==> config.mk <==
export PLATFORM = ihp-sg13g2
export DESIGN_NAME = uart_tx_fifo
export DESIGN_NICKNAME = d
export VERILOG_FILES = /design/src/rtl/uart_tx_fifo.sv
export SDC_FILE = /design/constraint.sdc
export NUM_CORES = 1
export LEC_CHECK = 0
export BUFFER_PORTS_ARGS = -buffer_cell sg13g2_buf_4
export CORE_UTILIZATION = 54
export CTS_CLUSTER_DIAMETER = 40
export DETAILED_ROUTE_END_ITERATION = 10
export PLACE_DENSITY = 0.88
export SETUP_SLACK_MARGIN = 0.05
export SYNTH_ARGS = -nofsm -noshare
export SYNTH_HDL_FRONTEND = slang
export SYNTH_SLANG_ARGS = --single-unit
export TNS_END_PERCENT = 1
==> constraint.sdc <==
create_clock -name clk -period 1.4 [get_ports clk]
set_input_delay 0 -clock clk [delete_from_list [all_inputs] [get_ports clk]]
set_output_delay 0 -clock clk [all_outputs]
set_load 0.01 [all_outputs]
==> src/rtl/uart_tx_fifo.sv <==
`default_nettype none
// ============================================================================
// Module   : uart_tx_fifo
// Purpose  : Parametrised UART transmitter with an input FIFO. Words enter
//            through a valid/ready handshake, are queued, and are serialised
//            LSB-first as start / data / optional parity / stop bits. Frames
//            run back-to-back with no idle gap while data is queued.
// Revision : 1.0 - initial release
// ----------------------------------------------------------------------------
// Ports:
//   clk            in   system clock, all state on rising edge
//   rst            in   asynchronous active-high reset
//   i_tx_data      in   word to send (DATA_BITS wide)
//   i_tx_valid     in   i_tx_data is valid this cycle
//   o_tx_ready     out  FIFO can accept a word (not full)
//   o_tx           out  serial line, idle high, registered
//   o_busy         out  high while the transmitter is not idle
//   o_frame_done   out  one-cycle pulse when the last stop bit ends
//   o_fifo_count   out  words currently queued
// ============================================================================
module uart_tx_fifo #(
    parameter int CLK_FREQ   = 12000000,
    parameter int BAUD       = 9600,
    parameter int DATA_BITS  = 8,
    parameter int PARITY     = 0,
    parameter int STOP_BITS  = 1,
    parameter int FIFO_DEPTH = 4
) (
    input  logic                          clk,
    input  logic                          rst,
    input  logic [DATA_BITS-1:0]          i_tx_data,
    input  logic                          i_tx_valid,
    output logic                          o_tx_ready,
    output logic                          o_tx,
    output logic                          o_busy,
    output logic                          o_frame_done,
    output logic [$clog2(FIFO_DEPTH):0]   o_fifo_count
);

    localparam int DIV    = CLK_FREQ / BAUD;
    localparam int CNT_W  = $clog2(DIV);
    localparam int PTR_W  = $clog2(FIFO_DEPTH);
    localparam int FCNT_W = PTR_W + 1;
    localparam int IDX_W  = $clog2(DATA_BITS);

    localparam logic [CNT_W-1:0]  c_BAUD_LAST = CNT_W'(DIV - 1);
    localparam logic [IDX_W-1:0]  c_DATA_LAST = IDX_W'(DATA_BITS - 1);
    localparam logic [IDX_W-1:0]  c_STOP_LAST = IDX_W'(STOP_BITS - 1);
    localparam logic [FCNT_W-1:0] c_DEPTH     = FCNT_W'(FIFO_DEPTH);
    localparam logic              c_HAS_PAR   = (PARITY != 0);
    localparam logic              c_ODD_PAR   = (PARITY == 1);

    localparam logic [2:0] S_IDLE   = 3'd0;
    localparam logic [2:0] S_START  = 3'd1;
    localparam logic [2:0] S_DATA   = 3'd2;
    localparam logic [2:0] S_PARITY = 3'd3;
    localparam logic [2:0] S_STOP   = 3'd4;

    // ------------------------------------------------------------------------
    // FIFO storage and pointers
    // ------------------------------------------------------------------------
    logic [DATA_BITS-1:0] r_mem [FIFO_DEPTH];
    logic [PTR_W-1:0]     r_wr_ptr;
    logic [PTR_W-1:0]     r_rd_ptr;
    logic [FCNT_W-1:0]    r_count;

    // ------------------------------------------------------------------------
    // Transmitter state
    // ------------------------------------------------------------------------
    logic [2:0]           r_state;
    logic [CNT_W-1:0]     r_baud;
    logic [IDX_W-1:0]     r_idx;     // data bit index, reused as stop bit index
    logic [DATA_BITS-1:0] r_shift;
    logic                 r_par;
    logic                 r_tx;
    logic                 r_frame_done;

    logic                 w_push;
    logic                 w_pop;
    logic                 w_empty;
    logic                 w_baud_end;
    logic                 w_stop_end;
    logic [DATA_BITS-1:0] w_head;

    assign w_empty    = (r_count == '0);
    assign w_push     = i_tx_valid && o_tx_ready;
    assign w_baud_end = (r_baud == c_BAUD_LAST);
    assign w_stop_end = (r_state == S_STOP) && w_baud_end && (r_idx == c_STOP_LAST);
    assign w_head     = r_mem[r_rd_ptr];

    // A new word is taken either from idle or on the very edge that ends the
    // last stop bit, which is what makes consecutive frames gapless.
    assign w_pop = !w_empty && ((r_state == S_IDLE) || w_stop_end);

    assign o_tx_ready   = (r_count != c_DEPTH);
    assign o_tx         = r_tx;
    assign o_busy       = (r_state != S_IDLE);
    assign o_frame_done = r_frame_done;
    assign o_fifo_count = r_count;

    always_ff @(posedge clk) begin
        if (w_push) begin
            r_mem[r_wr_ptr] <= i_tx_data;
        end
    end

    always_ff @(posedge clk or posedge rst) begin
        if (rst) begin
            r_wr_ptr <= '0;
            r_rd_ptr <= '0;
            r_count  <= '0;
        end else begin
            if (w_push) begin
                r_wr_ptr <= r_wr_ptr + PTR_W'(1);
            end
            if (w_pop) begin
                r_rd_ptr <= r_rd_ptr + PTR_W'(1);
            end
            case ({w_push, w_pop})
                2'b10:   r_count <= r_count + FCNT_W'(1);
                2'b01:   r_count <= r_count - FCNT_W'(1);
                default: r_count <= r_count;
            endcase
        end
    end

    always_ff @(posedge clk or posedge rst) begin
        if (rst) begin
            r_state      <= S_IDLE;
            r_baud       <= '0;
            r_idx        <= '0;
            r_shift      <= '0;
            r_par        <= 1'b0;
            r_tx         <= 1'b1;
            r_frame_done <= 1'b0;
        end else begin
            r_frame_done <= 1'b0;
            case (r_state)
                S_IDLE: begin
                    r_baud <= '0;
                    r_tx   <= 1'b1;
                    if (w_pop) begin
                        // Parity is computed from the whole word at load time,
                        // before shifting destroys it.
                        r_shift <= w_head;
                        r_par   <= (^w_head) ^ c_ODD_PAR;
                        r_state <= S_START;
                        r_tx    <= 1'b0;
                    end
                end
                S_START: begin
                    if (w_baud_end) begin
                        r_baud  <= '0;
                        r_idx   <= '0;
                        r_state <= S_DATA;
                        r_tx    <= r_shift[0];
                    end else begin
                        r_baud <= r_baud + CNT_W'(1);
                    end
                end
                S_DATA: begin
                    if (w_baud_end) begin
                        r_baud <= '0;
                        if (r_idx == c_DATA_LAST) begin
                            r_idx <= '0;
                            if (c_HAS_PAR) begin
                                r_state <= S_PARITY;
                                r_tx    <= r_par;
                            end else begin
                                r_state <= S_STOP;
                                r_tx    <= 1'b1;
                            end
                        end else begin
                            r_idx   <= r_idx + IDX_W'(1);
                            r_shift <= r_shift >> 1;
                            r_tx    <= r_shift[1];
                        end
                    end else begin
                        r_baud <= r_baud + CNT_W'(1);
                    end
                end
                S_PARITY: begin
                    if (w_baud_end) begin
                        r_baud  <= '0;
                        r_idx   <= '0;
                        r_state <= S_STOP;
                        r_tx    <= 1'b1;
                    end else begin
                        r_baud <= r_baud + CNT_W'(1);
                    end
                end
                S_STOP: begin
                    if (w_baud_end) begin
                        r_baud <= '0;
                        if (r_idx == c_STOP_LAST) begin
                            r_idx        <= '0;
                            r_frame_done <= 1'b1;
                            if (w_pop) begin
                                r_shift <= w_head;
                                r_par   <= (^w_head) ^ c_ODD_PAR;
                                r_state <= S_START;
                                r_tx    <= 1'b0;
                            end else begin
                                r_state <= S_IDLE;
                                r_tx    <= 1'b1;
                            end
                        end else begin
                            r_idx <= r_idx + IDX_W'(1);
                        end
                    end else begin
                        r_baud <= r_baud + CNT_W'(1);
                    end
                end
                default: begin
                    r_state <= S_IDLE;
                    r_baud  <= '0;
                    r_tx    <= 1'b1;
                end
            endcase
        end
    end

endmodule
`default_nettype wire

==> results of run 1 <==
-- stage by stage --
step	hold WS (ns)	power (mW)	cell area (µm²)
floorplan	0.1292	5.223	5971
CTS	0.001801	7.118	6898
global route	0.01140	7.481	6967
finish	0.008373	7.132	6967
detailed placement	0.2067	5.656	6269
global placement	0.2052	5.558	6269
-- what timing repair did --
item | 4_1_cts | 5_1_grt
hold buffers | 9 | 0
endpoints found under the hold margin | 33 | 0
resized for setup | 3 | 8
setup buffers | 0 | 6
endpoints found under the setup margin | 11 | 48
pin swaps | 1 | 9
-- metal layers --
metal,global-route usage,up-vias,routed length [µm],share of wire
Metal5,0,-,0,0
Metal1,-,1151,-,-
Metal2,0.1892,988,5248,0.59
Metal3,0.09672,38,3509,0.39
Metal4,0,0,193,0.022
-- logic make-up after synthesis --
family                    count (synthesis)  synth area share
muxes                                    55            0.2015
and+or+nand+nor                          75            0.1178
DFF                                      66            0.5627
buffers and inverters                    17           0.02747
AOI/OAI and AO/OA                        28           0.04893
xor gates and xnor gates                 16           0.04042
other                                     1          0.001263
-- layout by cell type, fill, tap and decap left out, drive strengths merged --
cell         instances
tiehi               32
and3                 2
nand2               14
or4                  1
a21o                 5
nand3b               3
nor2b                4
xor2                 8
mux2                47
nand4                4
nor3                 2
nor4                 3
dlygate4sd3          9
inv                 22
a22oi                2
nand3                8
or2                  1
buf                 61
xnor2                8
a221oi               1
nor2                21
dfrbpq              66
and2                 4
mux4                 8
and4                 1
o21ai               11
a21oi                9
nand2b               7
-- flip-flops by register name (all words and copies together) (netlist names) --
name,cells
r_mem,32
r_baud,11
r_shift,8
o_fifo_count,3
r_idx,3
r_state,3
r_rd_ptr,2
r_wr_ptr,2
o_frame_done,1
o_tx,1
-- area by class of cell --
class / count / area share
Multi-Input combinational cell: 174 / 0.3411
Clock buffer: 17 / 0.05625
Clock inverter: 14 / 0.01094
Timing Repair Buffer: 53 / 0.08750
Tie cell: 32 / 0.03333
Sequential cell: 66 / 0.4646
Inverter: 8 / 0.006250
-- worst max path at each step --
| stage | from | to | slack, ns |
|---|---|---|---|
| finish | r_baud[1] | r_shift[4] | 0.04 |
| global route | r_baud[1] | o_fifo_count[2] | -0.04 |
| CTS | r_baud[6] | o_tx | 0.03 |
| detailed placement | r_baud[5] | r_shift[4] | -0.02 |
| global placement | r_baud[6] | r_rd_ptr[1] | 0.12 |
| floorplan | r_baud[6] | r_shift[1] | 0.07 |
-- worst reg2reg max path, stage delays in order, from the launching register on --
cell and delay [ns]:
dfrbpq_2 0.20, nand2b_2 0.13, buf_1 0.09, nor4_2 0.17
and2_1 0.14, nand4_1 0.15, and2_2 0.19, mux2_1 0.16
-- report_power, final --
part / internal [mW] / switching, mW / total, mW
clock network: 0.890 / 0.549 / 1.44
logic: 1.08 / 0.602 / 1.68
registers: 3.63 / 0.379 / 4.01
==> metrics.txt, run 1 <==
DR pass1 iterations 4; Core ar. 10100 µm²; CTS sink cnt 66; Synth Register Bits 66; vias in the first global route 2293; cells along the critical path nand2b_2, buf_1, nor4_2, and2_1, nand4_1, and2_2, mux2_1; unrepaired setup endpoints after global routing true; initial antenna violation count 0; share of the synthesized area in the top cell type 0.5627; Multi-input gate area 2377 µm²; fin crit period 1.355 ns; clock skew 0.003378 ns; I/O pins 18; DP Cell Count 318; initial core utilization 0.5692; CTS tree done; Max Slew Vio Count 0; DR WL/cell 24.59 µm; Final Util 0.6902; worst endpoint required time 1.61 ns; main flop type after synthesis dfrbpq_1; # setup viols final 0; Synth Area per Inst 22.27 µm²; Slowest Stage Delay on Critical Path 0.20 ns; fmax 737.8 MHz; Clk pin slew, worst setup/hold paths 0.03 ns; pre-CTS setup slack -0.01846 ns; ANT nets after route 0; post-route DRC violation count 0; Worst R2R Start r_baud[1]; Slew @ Worst Pin 0.3259 ns; post-route clock period utilization 0.9681; gr usage total 0.06848; crit path capture type flop; root buffer cell buf_4; Hold Crit Class in2async; Peak VDD IR 6.972 mV; Netlist cell types 31; Setup WS post-layout 0.04469 ns; Static Leak 251.7 nW; failing checks fanout limit; most frequent cell after synthesis dfrbpq_1; first-pass GRT wire length 14700 µm; dpl hpwl 6203 µm; CP max FO 7; number of buffers created by CTS 17; Worst-Skew Late Latency 0.33 ns; Synth top cells by count dfrbpq_1 (66), mux2_1 (47), nor2_1 (20); num rows 26; CP bufs+invs 1; worst relative slew slack 0.8700; Arr. time, crit path 1.57 ns; final std cells w/o fill 364; Nets 363; max cap viols 0; mapped cell area 5746 µm²; R2R Setup Slk 0.04 ns; n_taps 0; Die H 138.2 µm; die width 138.2 µm; largest net degree at the start of global routing 17; Levels on crit path 7; ratio of cells with drive above 1 in the final layout 0.1429; Mapped Cells 258; sequential-to-total area share from yosys stat 0.5627; GR Overflow Total 0; outcome finished with violations; WL final 8950 µm; final hold violation count 0; startpoint types flop; setup TNS 0 ns; cells on worst reg2reg path 7; Antenna Cells 0; # port buffers 17; synth-to-layout area growth 21.25%; YS warnings 1; Pwr Density 1024 nW/µm²; Clock Tree Buf Depth 2; synth top area cells dfrbpq_1 (56%), mux2_1 (15%), mux4_1 (5.3%), nor2_1 (2.5%), xnor2_1 (2.0%); Reg area 3237 µm²; CTS H-tree depth 4; worst reg2reg path endpoint r_shift[4]; DR iter-0 viols 136; die area 19090 µm²; Setup CP Type reg2reg; Placer Congestion 0.4561; via count 2177; Crit-path slowest cell dfrbpq_2; vias per std cell 5.981; fill cell total of the finished layout 415; max-fanout violation count 1; post-synth top area cell dfrbpq_1; critical path's top delay family simple AND/OR/NAND/NOR gates
No activity file was read; power rests on OpenSTA's default activity.
==> run 2, diff against run 1 <==
--- a/config.mk
+++ b/config.mk
@@ -6,10 +6,11 @@
 export NUM_CORES = 1
 export LEC_CHECK = 0
 export BUFFER_PORTS_ARGS = -buffer_cell sg13g2_buf_4
-export CORE_UTILIZATION = 54
+export CORE_UTILIZATION = 30
 export CTS_CLUSTER_DIAMETER = 40
 export DETAILED_ROUTE_END_ITERATION = 10
-export PLACE_DENSITY = 0.88
+export HOLD_SLACK_MARGIN = 0.03
+export PLACE_DENSITY = 0.58
 export SETUP_SLACK_MARGIN = 0.05
 export SYNTH_ARGS = -nofsm -noshare
 export SYNTH_HDL_FRONTEND = slang
==> metrics.txt, run 2 (synthesis results as in run 1) <==
outcome finished with violations; failing checks fanout limit; unrepaired setup endpoints after global routing true; fill cell total of the finished layout 1169; Setup CP Type reg2reg; commonest non-fill, non-tap cell in the layout dfrbpq_1; WL final 8738 µm; Worst R2R Start r_baud[1]; Pwr Density 1012 nW/µm²; CP max FO 7; CP bufs+invs 0; max cap viols 0; Setup crit end r_shift[3]; Peak VDD IR 11.97 mV; initial antenna violation count 0; max reg flops 32; root buffer cell buf_4; CTS tree done; Clk pin slew, worst setup/hold paths 0.03 ns; worst reg2reg path endpoint r_shift[3]; critical path's top delay family simple AND/OR/NAND/NOR gates; DR pass1 iterations 4; n_taps 0; crit path capture type flop; CTS H-tree depth 4; CTS sink cnt 66; clock skew 0.004335 ns; fmax 795.7 MHz; num rows 36; startpoint types flop; Worst-Skew Late Latency 0.33 ns; Crit-path slowest cell or4_1; # setup viols final 0; via count 2133; GR Overflow Total 0; I/O pins 18; die area 30070 µm²; max-fanout violation count 1; Max Slew Vio Count 0; R2R Setup Slk 0.14 ns; final hold violation count 0; Arr. time, crit path 1.47 ns; largest registers r_mem x32, r_baud x11, r_shift x8; cells on worst reg2reg path 6; Nets 363; Antenna Cells 0; Slew @ Worst Pin 0.2007 ns; vias in the first global route 2224; fin crit period 1.257 ns; worst endpoint required time 1.61 ns; Clock Tree Buf Depth 2; Hold Crit Class in2reg; synth-to-layout area growth 21.72%; Setup crit start r_baud[1]; largest net degree at the start of global routing 17; setup TNS 0 ns; Die H 173.4 µm; Static Leak 775.3 nW; Levels on crit path 6; gr usage total 0.04106; DR iter-0 viols 110; Placer Congestion 0.4503; Largest Register r_mem; ANT nets after route 0; PnR Total Power 7.077 mW; dpl hpwl 6210 µm; Core ar. 18750 µm²; most frequent cells in the layout dfrbpq_1 (61), mux2_1 (47), tiehi (32); post-route clock period utilization 0.8977; number of buffers created by CTS 17; # port buffers 17; initial core utilization 0.3065; DR WL/cell 24.01 µm; die width 173.4 µm; vias per std cell 5.860; Slowest Stage Delay on Critical Path 0.22 ns; ratio of cells with drive above 1 in the final layout 0.1566; cells along the critical path nand2b_2, or4_1, o21ai_1, nand3_1, and2_2, mux2_1; first-pass GRT wire length 13990 µm; post-route DRC violation count 0; worst relative slew slack 0.9199
[run 2: timing repair]
item / 4_1_cts / 5_1_grt
setup endpoints to repair: 8 / 32
hold buffers: 10 / 1
gates cloned: 0 / 0
setup buffers: 0 / 2
pin swaps: 0 / 8
resized for setup: 1 / 11
endpoints found under the hold margin: 37 / 1
[run 2: routing by layer]
layer / global-route usage / wire length (µm)
Metal5: 0 / 0
Metal2: 0.1059 / 5039
Metal3: 0.06325 / 3576
Metal4: 0 / 122
[run 2: power by group]
| group | internal [mW] | total, mW | switching [mW] |
|---|---|---|---|
| Combinational | 1.08 | 1.69 | 0.604 |
| Clock | 0.890 | 1.44 | 0.546 |
| Sequential | 3.63 | 3.95 | 0.324 |
| Total | 5.60 | 7.08 | 1.47 |
[run 2: how the worst min path moves through the flow]
stage / depth (start not counted) / end / slack, ns / startpoint
finish: 3 / r_mem[1][3] / 0.25 / i_tx_data[3]
global route: 3 / r_mem[2][2] / 0.23 / i_tx_data[2]
CTS: 5 / o_fifo_count[1] / 0.001 / i_tx_valid
detailed placement: 2 / r_mem[2][5] / 0.21 / i_tx_data[5]
global placement: 2 / r_mem[3][6] / 0.21 / i_tx_data[6]
floorplan: 1 / r_mem[0][0] / 0.13 / i_tx_data[0]
[run 2: worst register-to-register path, stage delays in order, from the launching register on]
cell and delay (ns):
dfrbpq_1 0.21, nand2b_2 0.14, or4_1 0.22, o21ai_1 0.13
nand3_1 0.12, and2_2 0.17, mux2_1 0.15
[run 2: layout make-up]
type / instances / area [µm²] / share of cell area
tie: 32 / 232.2 / 0.03320
clock inverter: 14 / 76.20 / 0.01089
clock buffer: 17 / 391.9 / 0.05603
inverter: 8 / 43.55 / 0.006226
multi-input combinational: 174 / 2377 / 0.3398
timing repair buffer: 53 / 631.4 / 0.09027
sequential: 66 / 3242 / 0.4636
[run 2: metrics by stage]
step                hold WS (ns)  cells    util  worst slack (ns)  area, µm²
finish                    0.2541    364  0.3731            0.1433       6995
global placement          0.2072    320  0.3356           0.09688       6291
detailed placement        0.2110    320  0.3356           0.06286       6291
floorplan                 0.1292    289       -           0.06985       5971
CTS                     0.001364    361  0.3693           0.04212       6924
global route              0.2272    364  0.3731          0.004143       6995
